## src/rtl/oam_dma_ctrl.sv

```systemverilog
// Purpose: sprite DMA engine; halts the 6502, copies one 256-byte page to the OAM data port, then returns the bus.
// Latency: halt begins the cycle after the trigger write; 513 or 514 halted cycles total depending on the get/put phase.
// Backpressure: none on the system bus (zero-wait memory assumed); the CPU is stalled through cpu_rdy while busy.
module oam_dma_ctrl #(
    parameter int                    ADDR_WIDTH    = 16,
    parameter int                    REG_WIDTH     = 8,
    parameter logic [ADDR_WIDTH-1:0] DMA_REG_ADDR  = 16'h4014,
    parameter logic [ADDR_WIDTH-1:0] OAM_DATA_ADDR = 16'h2004
) (
    input  logic                  clk,
    input  logic                  reset,
    input  logic [ADDR_WIDTH-1:0] cpu_addr,
    input  logic [REG_WIDTH-1:0]  cpu_dout,
    input  logic                  cpu_we,
    output logic                  cpu_rdy,
    output logic [ADDR_WIDTH-1:0] bus_addr,
    output logic [REG_WIDTH-1:0]  bus_dout,
    output logic                  bus_we,
    input  logic [REG_WIDTH-1:0]  bus_din,
    output logic                  busy,
    output logic                  done
);

    typedef enum logic [2:0] {
        S_IDLE,
        S_HALT,
        S_ALIGN,
        S_READ,
        S_WRITE
    } state_t;

    state_t                state;
    logic [7:0]            page;
    logic [7:0]            idx;
    logic [REG_WIDTH-1:0]  data;
    // parity==0 marks a "get" cycle; reads are only ever placed on those
    logic                  parity;

    logic                  trigger;
    logic [ADDR_WIDTH-1:0] src_addr;
    logic [ADDR_WIDTH-1:0] halt_addr;

    assign trigger   = cpu_we && (cpu_addr == DMA_REG_ADDR);
    // Source never carries into the next page: idx is only 8 bits wide
    assign src_addr  = ADDR_WIDTH'({page, idx});
    assign halt_addr = ADDR_WIDTH'({page, 8'h00});

    // Sequencer: trigger capture, phase alignment and the read/write copy loop
    always_ff @(posedge clk or posedge reset) begin
        if (reset) begin
            state  <= S_IDLE;
            page   <= 8'h00;
            idx    <= 8'h00;
            data   <= '0;
            parity <= 1'b0;
            done   <= 1'b0;
        end else begin
            parity <= ~parity;
            done   <= 1'b0;
            case (state)
                S_IDLE: begin
                    if (trigger) begin
                        page  <= cpu_dout[7:0];
                        idx   <= 8'h00;
                        state <= S_HALT;
                    end
                end
                S_HALT: begin
                    // Skip ALIGN when the following cycle is already a get cycle
                    state <= parity ? S_READ : S_ALIGN;
                end
                S_ALIGN: begin
                    state <= S_READ;
                end
                S_READ: begin
                    data  <= bus_din;
                    state <= S_WRITE;
                end
                S_WRITE: begin
                    if (idx == 8'hFF) begin
                        done  <= 1'b1;
                        state <= S_IDLE;
                    end else begin
                        idx   <= idx + 8'd1;
                        state <= S_READ;
                    end
                end
                default: state <= S_IDLE;
            endcase
        end
    end

    // Bus arbitration: CPU owns the bus in IDLE, the DMA engine everywhere else
    always_comb begin
        busy     = (state != S_IDLE);
        cpu_rdy  = !busy;
        bus_addr = cpu_addr;
        bus_dout = cpu_dout;
        bus_we   = cpu_we;
        case (state)
            S_HALT, S_ALIGN: begin
                bus_addr = halt_addr;
                bus_dout = data;
                bus_we   = 1'b0;
            end
            S_READ: begin
                bus_addr = src_addr;
                bus_dout = data;
                bus_we   = 1'b0;
            end
            S_WRITE: begin
                bus_addr = OAM_DATA_ADDR;
                bus_dout = data;
                bus_we   = 1'b1;
            end
            default: begin
                bus_addr = cpu_addr;
                bus_dout = cpu_dout;
                bus_we   = cpu_we;
            end
        endcase
    end

endmodule

```

## config.mk

```make
export PLATFORM = asap7
export DESIGN_NAME = oam_dma_ctrl
export DESIGN_NICKNAME = d
export VERILOG_FILES = /design/src/rtl/oam_dma_ctrl.sv
export SDC_FILE = /design/constraint.sdc
export NUM_CORES = 1
export LEC_CHECK = 0
export ABC_AREA = 1
export BUFFER_PORTS_ARGS = -buffer_cell BUFx4_ASAP7_75t_R
export CAP_MARGIN = 20
export CORE_MARGIN = 1
export CORE_UTILIZATION = 56
export CORNER = TC
export CTS_CLUSTER_SIZE = 14
export DETAILED_ROUTE_END_ITERATION = 10
export PLACE_DENSITY = 0.95
export SYNTH_ARGS = -nofsm -noshare
export SYNTH_HDL_FRONTEND = slang
export SYNTH_SLANG_ARGS = --single-unit
```

## constraint.sdc

```tcl
# times in ps, capacitances in fF
create_clock -name clk -period 525 [get_ports clk]
set_clock_uncertainty 15 [all_clocks]
set_input_delay 52.5 -clock clk [delete_from_list [all_inputs] [get_ports clk]]
set_output_delay 52.5 -clock clk [all_outputs]
set_load 1 [all_outputs]
```

## Word-level counts from Yosys, hierarchy flattened

Cells that the tools add are included.

- Register bits: 29
- Bits in latches: 0
- Bits in writable memories: 0
- Memory bits (read-only): 0
- Input port bits: 35
- Output and inout bits: 28
- Logic and storage cells: 38
- Memories kept: 0

- Add/sub/neg operators: 1
- Multiply operators: 0
- Div/mod/pow operators: 0
- $lt $le $gt $ge: 0
- Equal/unequal tests: 8
- Shift operators: 0
- Mux-type cells: 12
- Bitwise logic cells: 1
- Reductions and logical operators: 10

Operators with widths:

| cell | number |
|---|---|
| one-hot mux 16 bit (3 select lines) | 1 |
| 2-to-1 mux 8 bit | 3 |
| == test 16 x 15 -> 1 bit (second input constant) | 1 |
| one-hot mux 8 bit (2 select lines) | 1 |
| one-hot mux 3 bit (5 select lines) | 1 |
| adder 8 x 1 -> 8 bit (second input constant) | 1 |
| == test 8 bit (second input constant) | 1 |
| == test 3 x 2 -> 1 bit (second input constant) | 2 |
| != test 2 bit (second input constant) | 2 |
| OR reduction 4 bit | 1 |
| == test 3 x 1 -> 1 bit (second input constant) | 1 |
| == test 3 bit (second input constant) | 1 |
| logical NOT 3 bit | 1 |
| 2-to-1 mux 1 bit | 3 |
| 2-to-1 mux 3 bit | 1 |
| AND reduction 3 bit | 1 |
| nonzero test 3 bit | 1 |
| OR reduction 3 bit | 1 |
| 2-to-1 mux 2 bit | 1 |
| one-hot mux 1 bit (2 select lines) | 1 |
| AND reduction 2 bit | 1 |
| nonzero test 2 bit | 1 |
| OR reduction 2 bit | 1 |
| logical AND 1 bit | 1 |
| other kinds (2) | 2 |

## Longest topological paths before layout

Gate-level depths: netlist of the first run.

- Depth in word-level cells: 4
- Gate-level depth with buffers: 8
- Gate-level depth less buffers: 7

## Least setup slack after synthesis of the first run

Ideal clock, no wire load.

- Path type: reg2out
- From: register state[2]
- To: output port bus_dout[3]
- Arrival: 224.0 ps
- Required time: 457.5 ps
- Slack: 233.5 ps
- Stages on the path, launching flop included: 9
- Path buffers: 2
- Path through: DFFASRHQNx1 -> INVx2 -> AO21x1 -> BUFx3 -> INVx3 -> NOR2x2 -> BUFx3 -> NOR2x1 -> AO21x1

- Word-level cells in the longest chain between the ends: 3

RTL lines:

| element | RTL line | text |
|---|---|---|
| start, declared | 32 | `state_t state;` |
| start signal, assigned | 70 | `state <= parity ? S_READ : S_ALIGN;` |
| == test 3 bit, or another cell as far along | 100 | `case (state)` |
| OR reduction 4 bit (no line) * | -- |  |
| 2-to-1 mux 8 bit * | 100 |  |
| end, declared | 17 | `output logic [REG_WIDTH-1:0] bus_dout,` |

Mark *: on every way between the ends. The rest lies on a longest branch, timed or not.

## Worst setup path after layout of the first run

- From: register state[2]
- To: output port bus_addr[8]

- Word-level cells in the longest chain between the ends: 3

RTL lines:

| element | RTL line | text |
|---|---|---|
| == test 3 x 1 -> 1 bit / == test 3 x 2 -> 1 bit (equally long branches) | 100 |  |
| OR reduction 2 bit | 100 |  |
| one-hot mux 16 bit (3 select lines) * | 100 |  |
| end, declared | 16 | `output logic [ADDR_WIDTH-1:0] bus_addr,` |

Marked as above.

==> results_dict.tcl, run 1 <==
set metrics [dict create \
    status "complete, no violations" \
    grt_pass1_vias 2064 \
    grt_pass1_wl_um 906 \
    dieArea_um2 78.34 \
    worstPathArrival_ps 353 \
    syn-cell-area_um2 26.29 \
    rsz0062_at_grt "no" \
    relSlewSlack_pct 23.12 \
    ios 63 \
    maxSlewViolCount 0 \
    vdd_drop_max_mv 3.299 \
    synth.distinct_cells 27 \
    num_vias 1991 \
    setup_tns_ps 0 \
    synth.most_common_cell "NOR2x1" \
    die_h_um 8.851 \
    p_leak_uw 0.02561 \
    cts_tree "built" \
    cts_hold_buf 0 \
    avgViaCountPerCell 5.943 \
    critPathKind "flop to output port" \
    synth.top_cells.by_area "DFFASRHQNx1 42%, NOR2x1 12%, AO21x1 6.7%, NAND3x1 4.9%, NAND2x1 4.7%" \
    fillers 222 \
    critical_path.slowest_cell "DFFASRHQNx1" \
    initialDrtViolationCount 52 \
    synth-seq-area-share_pct 41.82 \
    rows 25 \
    yosys_warnings 1 \
    crit_fanout 24 \
    gp_congestion 0.5161 \
    worst-slew-pin-transition_ps 246.0 \
    die_x_um 8.851 \
    yosys.area.top_type "DFFASRHQNx1" \
    wl_per_cell_um 1.618 \
    wirelength_um 542 \
    start_kind "flop" \
    cts_setup_buffers 0 \
    path_delay_family "simple AND/OR/NAND/NOR gates" \
    yosys-top-cells-count "35 x NOR2x1, 29 x DFFASRHQNx1, 26 x INVx1" \
    first_pass_iters 4 \
    ys_ff_latch 29 \
    ant_nets 0 \
    cts_resized 0 \
    syn_inst 195 \
    hp-class "input pin to flop" \
    synthArstFlopShare_pct 100.0 \
    syn_avg_cell_area_um2 0.1348 \
    fmax_mhz 2377 \
    remaining_drc_errors 0 \
    numCtsBuffers 5 \
    critPathCaptureType "output port" \
    numPortBuffers 62 \
    p_total_uw 395.5 \
    ctsHtreeMaxLevel 2 \
    cts_sinks 29 \
    hpwl_um 443.3 \
    power.density_nw_per_um2 11160 \
    crit_chain "INVx2 -> AND3x1 -> NOR2x2 -> AO22x1 -> BUFx4" \
    cp.buffers_inverters 2 \
    layout_min_cycle_time_ps 420.7 \
    cts_buffer_depth 2 \
    critPathRequiredTime_ps 458 \
    core_area_um2 45.93 \
    grt_max_degree 30 \
    drive_above_1_share_pct 31.23 \
    setup_ws_ps 104.3 \
    nets 319 \
    path_clk_slew_ps 31 \
    overflow 0 \
    hold_viol_final 0 \
    cpPeakStageDelay_ps 72 \
    clock_latency_ps 50 \
    setup_viol 0 \
    cap_violations 0 \
    diodes 0 \
    initial_utilization_pct 57.24 \
    dp_slack_ps 168.2 \
    area_growth_pct 34.77 \
    period_share_pct 80.13 \
    yosys_most_used_dff "DFFASRHQNx1" \
    root_buffer "BUFx2" \
    synth_top_area_share_pct 41.82 \
    grt_usage_pct 9.223 \
]
[layout by cell type, fill, tap and decap left out, drive strengths merged]
| cell type | synthesis | layout |
|---|---|---|
| BUF | 9 | 70 |
| NOR2 | 38 | 38 |
| DFFASRHQN | 29 | 29 |
| TIEHI | 1 | 29 |
| INV | 28 | 29 |
| AO21 | 21 | 21 |
| NAND2 | 16 | 16 |
| NAND3 | 8 | 8 |
| AOI21 | 8 | 8 |
| AND2 | 7 | 7 |
| AO22 | 7 | 7 |
| AO32 | 7 | 7 |
| AND3 | 4 | 4 |
| OR3 | 3 | 3 |
| OAI21 | 3 | 3 |
| OA21 | 2 | 2 |
| NOR3 | 1 | 1 |
| OA211 | 1 | 1 |
| AO221 | 1 | 1 |
| AOI22 | 1 | 1 |
[state kept, by name, indices dropped and copies added (netlist names)]
register	flops
page	8
done	1
idx	8
data	8
state	3
parity	1
[metrics by stage]
| stage | area (µm²) | std cells | hold slack [ps] | util, % |
|---|---|---|---|---|
| finish | 35.43 | 335 | 9.033 | 77.14 |
| global route | 35.43 | 335 | 5.731 | 77.14 |
| CTS | 35.43 | 335 | 7.059 | 77.14 |
| detailed placement | 34.57 | 327 | 31.68 | 75.27 |
| global placement | 34.57 | 327 | 31.20 | 75.27 |
| floorplan | 27.51 | 223 | 29.48 | - |
[where the power goes]
part | switching [µW] | internal [µW] | leakage, µW
registers | 20.9 | 89.6 | 0.00525
logic | 107 | 127 | 0.0193
clock network | 24.2 | 26.4 | 0.00106
total | 152 | 243 | 0.0256
[cell type report]
cell class	instances	area [µm²]	share of cell area (%)
Inverter	28	1.268	3.580
Timing Repair Buffer	63	6.415	18.11
Tap cell	50	1.458	4.115
Sequential cell	29	10.99	31.03
Clock inverter	1	0.08748	0.2469
Clock buffer	7	0.7727	2.181
Tie cell	29	1.268	3.580
Multi-Input combinational cell	128	13.17	37.16
[cell families (layout without fill, tap and decap cells)]
family	Yosys count	after routing	synth area share [%]
AOI/OAI and AO/OA	51	51	20.85
buffers and inverters	37	99	7.931
DFF	29	29	41.82
other	1	29	0.1664
and+or+nand+nor	77	77	29.23
[final timing paths]
check / start / to / slack (ps) / cells after the start
min reg2reg: parity$_DFF_PP0_ / parity$_DFF_PP0_ / 32 / 0
max in group asynchronous: reset / idx[6]$_DFFE_PP0P_ / 400 / 2
min in group asynchronous: reset / idx[1]$_DFFE_PP0P_ / 50 / 2
min: bus_din[7] / data[7]$_DFFE_PP0P_ / 9 / 2
max: state[2]$_DFFE_PP0P_ / bus_addr[8] / 104 / 5
max reg2reg: state[0]$_DFFE_PP0P_ / idx[4]$_DFFE_PP0P_ / 201 / 5
[routing by layer]
metal,vias to the layer above,track usage [%],routed length (µm)
M7,-,0,0
M3,133,19.06,278
M6,0,0,0
M4,48,2.929,48
M1,787,-,-
M2,1023,17.50,169
M5,0,5.580,45
Power figures use the tool's default switching activity.
==> inputs of run 2 (changes only) <==
==> config.mk (replaced) <==
export PLATFORM = asap7
export DESIGN_NAME = oam_dma_ctrl
export DESIGN_NICKNAME = d
export VERILOG_FILES = /design/src/rtl/oam_dma_ctrl.sv
export SDC_FILE = /design/constraint.sdc
export NUM_CORES = 1
export LEC_CHECK = 0
export ABC_AREA = 0
export BUFFER_PORTS_ARGS = -buffer_cell BUFx4_ASAP7_75t_R
export CAP_MARGIN = 20
export CORE_MARGIN = 1
export CORE_UTILIZATION = 53
export CORNER = TC
export CTS_CLUSTER_SIZE = 14
export DETAILED_ROUTE_END_ITERATION = 10
export PLACE_DENSITY = 0.92
export SYNTH_ARGS = -nofsm -noshare
export SYNTH_HDL_FRONTEND = slang
export SYNTH_SLANG_ARGS = --single-unit
==> constraint.sdc (replaced) <==
# times in ps, capacitances in fF
create_clock -name clk -period 420 [get_ports clk]
set_clock_uncertainty 15 [all_clocks]
set_input_delay 42 -clock clk [delete_from_list [all_inputs] [get_ports clk]]
set_output_delay 42 -clock clk [all_outputs]
set_load 1 [all_outputs]
==> run 2 against run 1 <==
Net effect: worst setup slack worse by 65 ps; combinational power down 90%; non-clock buffer count up 7; core utilization down 3.3 points; die area up 7.3%.
==> results_dict.tcl, run 2 <==
set metrics [dict create \
    status "complete, no violations" \
    start_kind "flop" \
    power.density_nw_per_um2 3877 \
    numCtsBuffers 5 \
    worst-slew-pin-transition_ps 242.9 \
    rows 26 \
    wirelength_um 627 \
    overflow 0 \
    crit_fanout 22 \
    root_buffer "BUFx2" \
    critPathKind "flop to output port" \
    layout_min_cycle_time_ps 380.3 \
    grt_pass1_wl_um 972 \
    dp_slack_ps 100.8 \
    die_h_um 9.168 \
    synth.top_cells.by_area "DFFASRHQNx1 40%, OA21x2 9.4%, AO22x1 6.7%, OR4x1 5.6%, NOR2x1 5.1%" \
    cts_setup_buffers 0 \
    grt_max_degree 30 \
    synth-seq-area-share_pct 40.36 \
    yosys_most_used_dff "DFFASRHQNx1" \
    syn_avg_cell_area_um2 0.1348 \
    seq_area_um2 10.99 \
    ios 63 \
    place_inst 335 \
    final_cell_mix "62 x BUFx4, 29 x DFFASRHQNx1, 29 x TIEHIx1, 25 x OA21x2, 24 x INVx1" \
    setup_ws_ps 39.67 \
    core_area_um2 50.04 \
    cts_hold_buf 2 \
    first_pass_iters 3 \
    grt_pass1_vias 1992 \
    multi_input_area_um2 14.24 \
    num_vias 2288 \
    maxSlewViolCount 0 \
    cts_buffer_depth 2 \
    yosys-top-cells-count "29 x DFFASRHQNx1, 25 x OA21x2, 24 x INVx1" \
    crit_chain "AND2x2 -> XNOR2x2 -> NOR2x1 -> AO21x1 -> BUFx4" \
    ant_nets 0 \
    worstPathArrival_ps 323 \
    synth.distinct_cells 31 \
    hpwl_um 486.5 \
    ctsHtreeMaxLevel 2 \
    final_core_util_pct 73.86 \
    synth.most_common_cell "DFFASRHQNx1" \
    nets 332 \
    setup_viol 0 \
    area_growth_pct 35.71 \
    remaining_drc_errors 0 \
    clock_latency_ps 51 \
    yosys_warnings 1 \
    wl_m3_um 283 \
    syn-cell-area_um2 27.24 \
    critPathCaptureType "output port" \
    drive_above_1_share_pct 40.94 \
    initialDrtViolationCount 71 \
    instances_no_fill 350 \
    initial_utilization_pct 54.43 \
    critical_path.slowest_cell "DFFASRHQNx1" \
    numPortBuffers 62 \
    wl_per_cell_um 1.791 \
    hp-class "input pin to flop" \
    hold_viol_final 0 \
    top_regs "data x8, idx x8, page x8" \
    fillers 291 \
    setup_tns_ps 0 \
    cts_sinks 29 \
    yosys.area.top_type "DFFASRHQNx1" \
    synth_top_area_share_pct 40.36 \
    fmax_mhz 2629 \
    p_leak_uw 0.03217 \
    diodes 0 \
    die_x_um 9.168 \
    path_clk_slew_ps 29 \
    period_share_pct 90.56 \
    wl_m2_um 230 \
    cpPeakStageDelay_ps 86 \
    ys_ff_latch 29 \
    relSlewSlack_pct 24.09 \
    final_common_cell "BUFx4" \
    grt_usage_pct 9.063 \
    rsz0062_at_grt "no" \
    synthArstFlopShare_pct 100.0 \
    dieArea_um2 84.05 \
    cap_violations 0 \
    dr_wl_m4_um 82 \
    vdd_drop_max_mv 1.338 \
    avgViaCountPerCell 6.537 \
    cts_resized 0 \
    critPathRequiredTime_ps 363 \
    gp_congestion 0.5269 \
    syn_inst 202 \
    cts_tree "built" \
]
run 2: cell count changes after synthesis, sizes merged, moves of 5 or more:
cell   previous run  this run
OR4               0        16
OA21              2        25
OR5               0         5
AO32              7         1
AOI21             8         2
AO22              7        14
NAND3             8         1
NOR2             38        16
AO21             21        14
run 2: layout make-up:
class	count	share of cell area [%]
Multi-Input combinational cell	136	38.54
Sequential cell	29	29.74
Timing Repair Buffer	70	18.74
Tap cell	52	4.103
Tie cell	29	3.432
Inverter	26	3.156
Clock buffer	8	2.288
run 2: routing by layer:
layer | share of wire, % | vias to the layer above | track usage (%)
M5 | 4.8 | 0 | 3.754
M6 | 0 | 0 | 0
M7 | 0 | - | 0
M3 | 45 | 187 | 15.64
M2 | 37 | 1199 | 22.10
M4 | 13 | 30 | 3.257
M1 | - | 872 | -
run 2: path summary, 6_finish.rpt:
check                      slack (ps)                    to  cells past startpoint                  from
min in group asynchronous          40  state[0]$_DFFE_PP0P_                      2                 reset
setup reg to reg                  128   page[7]$_DFFE_PP0P_                      5  state[2]$_DFFE_PP0P_
hold / removal                      5   data[7]$_DFFE_PP0P_                      2            bus_din[7]
setup / recovery                   40           bus_dout[5]                      5  state[0]$_DFFE_PP0P_
max in group asynchronous         307   page[6]$_DFFE_PP0P_                      2                 reset
hold reg to reg                    31      parity$_DFF_PP0_                      0      parity$_DFF_PP0_
run 2: critical path, delay by kind of cell, from the launching register on:
| family | cells | cell delay (ps) |
|---|---|---|
| and+or+nand+nor | 2 | 69 |
| buffers and inverters | 1 | 26 |
| DFF | 1 | 86 |
| xor gates and xnor gates | 1 | 63 |
| AOI/OAI and AO/OA | 1 | 25 |
run 2: report_power, final:
| group | leakage (µW) | internal, µW | total [µW] | switching [µW] |
|---|---|---|---|---|
| registers | 0.00489 | 57.0 | 58.1 | 1.08 |
| clock network | 0.00102 | 34.2 | 62.3 | 28.1 |
| logic | 0.0263 | 13.4 | 23.0 | 9.54 |
run 2: through the flow:
| step | hold slack (ps) | cell area (µm²) | power (µW) |
|---|---|---|---|
| detailed placement | 31.33 | 35.60 | 81.44 |
| global placement | 31.19 | 35.60 | 81.30 |
| finish | 5.037 | 36.96 | 143.3 |
| CTS | 0.1022 | 36.60 | 142.8 |
| floorplan | 29.48 | 28.46 | 68.40 |
| global route | 1.591 | 36.96 | 147.2 |
run 2: cells by family (layout without fill, tap and decap cells):
family / after synthesis / after routing / synth area share (%)
AO/OA/AOI/OAI: 61 / 61 / 24.36
other: 1 / 29 / 0.1606
buffers and inverters: 36 / 104 / 7.173
flip-flops: 29 / 29 / 40.36
AND/OR/NAND/NOR: 72 / 72 / 26.28
XOR/XNOR: 2 / 2 / 1.178
adder cells (fa/ha/maj): 1 / 1 / 0.4818
==> inputs of run 3 (changes only) <==
--- a/config.mk
+++ b/config.mk
@@ -13,7 +13,7 @@
 export CORNER = TC
 export CTS_CLUSTER_SIZE = 14
 export DETAILED_ROUTE_END_ITERATION = 10
-export PLACE_DENSITY = 0.92
+export PLACE_DENSITY = 0.9
 export SYNTH_ARGS = -nofsm -noshare
 export SYNTH_HDL_FRONTEND = slang
 export SYNTH_SLANG_ARGS = --single-unit
==> constraint.sdc (replaced) <==
# times in ps, capacitances in fF
create_clock -name clk -period 380 [get_ports clk]
set_clock_uncertainty 15 [all_clocks]
set_input_delay 38 -clock clk [delete_from_list [all_inputs] [get_ports clk]]
set_output_delay 38 -clock clk [all_outputs]
set_load 1 [all_outputs]
==> run 3 against run 2 <==
Net effect: final cell count grew 1.7%; sequential power grew 10%; sequential cell count stayed put; clock power down 20%; worst setup slack got worse by 20 ps.
==> results_dict.tcl, run 3 (synthesis gave the netlist of run 2 again) <==
set metrics [dict create \
    initialDrtViolationCount 36 \
    critPathCaptureType "output port" \
    hold_viol_final 0 \
    root_buffer "BUFx2" \
    cts_tree "built" \
    die_x_um 9.168 \
    num_vias 2334 \
    wirelength_um 620 \
    path_clk_slew_ps 27 \
    top_regs "data x8, idx x8, page x8" \
    critPathKind "flop to output port" \
    p_leak_uw 0.03280 \
    status "complete, no violations" \
    drive_above_1_share_pct 42.11 \
    period_share_pct 94.86 \
    fmax_mhz 2774 \
    worst-slew-pin-transition_ps 247.5 \
    maxSlewViolCount 0 \
    vdd_drop_max_mv 0.9437 \
    hp-class "input pin to flop" \
    ant_nets 0 \
    crit_fanout 22 \
    cts_sinks 29 \
    rsz0062_at_grt "no" \
    rows 26 \
    ctsHtreeMaxLevel 2 \
    grt_pass1_vias 2075 \
    grt_max_degree 30 \
    cts_buffer_depth 2 \
    die_h_um 9.168 \
    core_area_um2 50.04 \
    relSlewSlack_pct 22.66 \
    numPortBuffers 62 \
    setup_tns_ps 0 \
    initial_utilization_pct 54.43 \
    grt_usage_pct 9.149 \
    critPathRequiredTime_ps 327 \
    layout_min_cycle_time_ps 360.5 \
    power.density_nw_per_um2 3745 \
    wl_per_cell_um 1.742 \
    whs_ps 15.83 \
    first_pass_iters 4 \
    overflow 0 \
    area_growth_pct 36.62 \
    final_common_cell "BUFx4" \
    cap_violations 0 \
    setup_viol 0 \
    ios 63 \
    diodes 0 \
    dieArea_um2 84.05 \
    nets 338 \
    avgViaCountPerCell 6.556 \
    remaining_drc_errors 0 \
    cts_resized 0 \
    hpwl_um 477.1 \
    ff2ff_setup_slack_ps 72 \
    gp_congestion 0.5394 \
    final_cell_mix "62 x BUFx4, 29 x DFFASRHQNx1, 29 x TIEHIx1, 25 x OA21x2, 24 x INVx1" \
    clock_latency_ps 50 \
    grt_pass1_wl_um 983 \
    worstPathArrival_ps 307 \
    numCtsBuffers 5 \
    start_kind "flop" \
]
## run 3: changes by cell type in the layout (fill, tap and decap cells not counted)
| cell | before | now |
|---|---|---|
| BUFx2 | 13 | 16 |
| BUFx3 | 1 | 6 |
| BUFx10 | 2 | 0 |
## run 3: timing repair
item                       CTS  global route
hold endpoints to repair     6             2
hold buffers                 6             2
setup buffers                1             4
setup endpoints to repair    8            17
## run 3: layout make-up
class,count,area (µm²)
multi-input cells,136,14.24
fillers,259,12.83
inverters,26,1.166
tie cells,29,1.268
clock buffers,8,0.5832
well taps,52,1.516
flip-flops and latches,29,10.99
repair buffers,76,7.436
## run 3: power breakdown
part           total [µW]  leakage (µW)  switching [µW]  internal [µW]
combinational        25.4        0.0274            10.4           14.9
clock                49.7      0.000546            28.7           21.0
sequential           64.2       0.00489            1.19           63.0
## run 3: final timing paths
kind,from,to,cells past startpoint
setup / recovery,state[0]$_DFFE_PP0P_,bus_dout[7],5
hold / removal,bus_din[3],data[3]$_DFFE_PP0P_,3
setup reg to reg,state[2]$_DFFE_PP0P_,page[6]$_DFFE_PP0P_,6
hold reg to reg,parity$_DFF_PP0_,parity$_DFF_PP0_,0
max in group asynchronous,reset,page[6]$_DFFE_PP0P_,2
min in group asynchronous,reset,idx[2]$_DFFE_PP0P_,2
## run 3: layer usage
layer	vias to the layer above	part of all wire, %	track usage (%)	wire, µm
M1	884	-	-	-
M2	1204	36	20.97	221
M3	213	45	15.89	278
M4	33	15	4.598	93
M5	0	4.4	3.804	27
M6	0	0	0	0
M7	-	0	0	0
## run 3: critical path, stage by stage, from the launching register on
cell	delay (ps)
DFFASRHQNx1	77
AND2x2	45
XNOR2x2	63
NOR2x1	20
AO21x1	25
BUFx4	26
## run 3: metrics by stage
step                      utilization, %  cells  total power (µW)  setup WS, ps  cell area (µm²)
final                              74.36    356             139.3         19.52            37.21
after global routing               74.36    356             143.9         6.642            37.21
after CTS                          73.37    350             139.5         6.978            36.71
after detailed placement           71.15    335             89.95         46.81            35.60
after global placement             71.15    335             89.81         49.17            35.60
after floorplan                        -    230             75.60         82.03            28.46
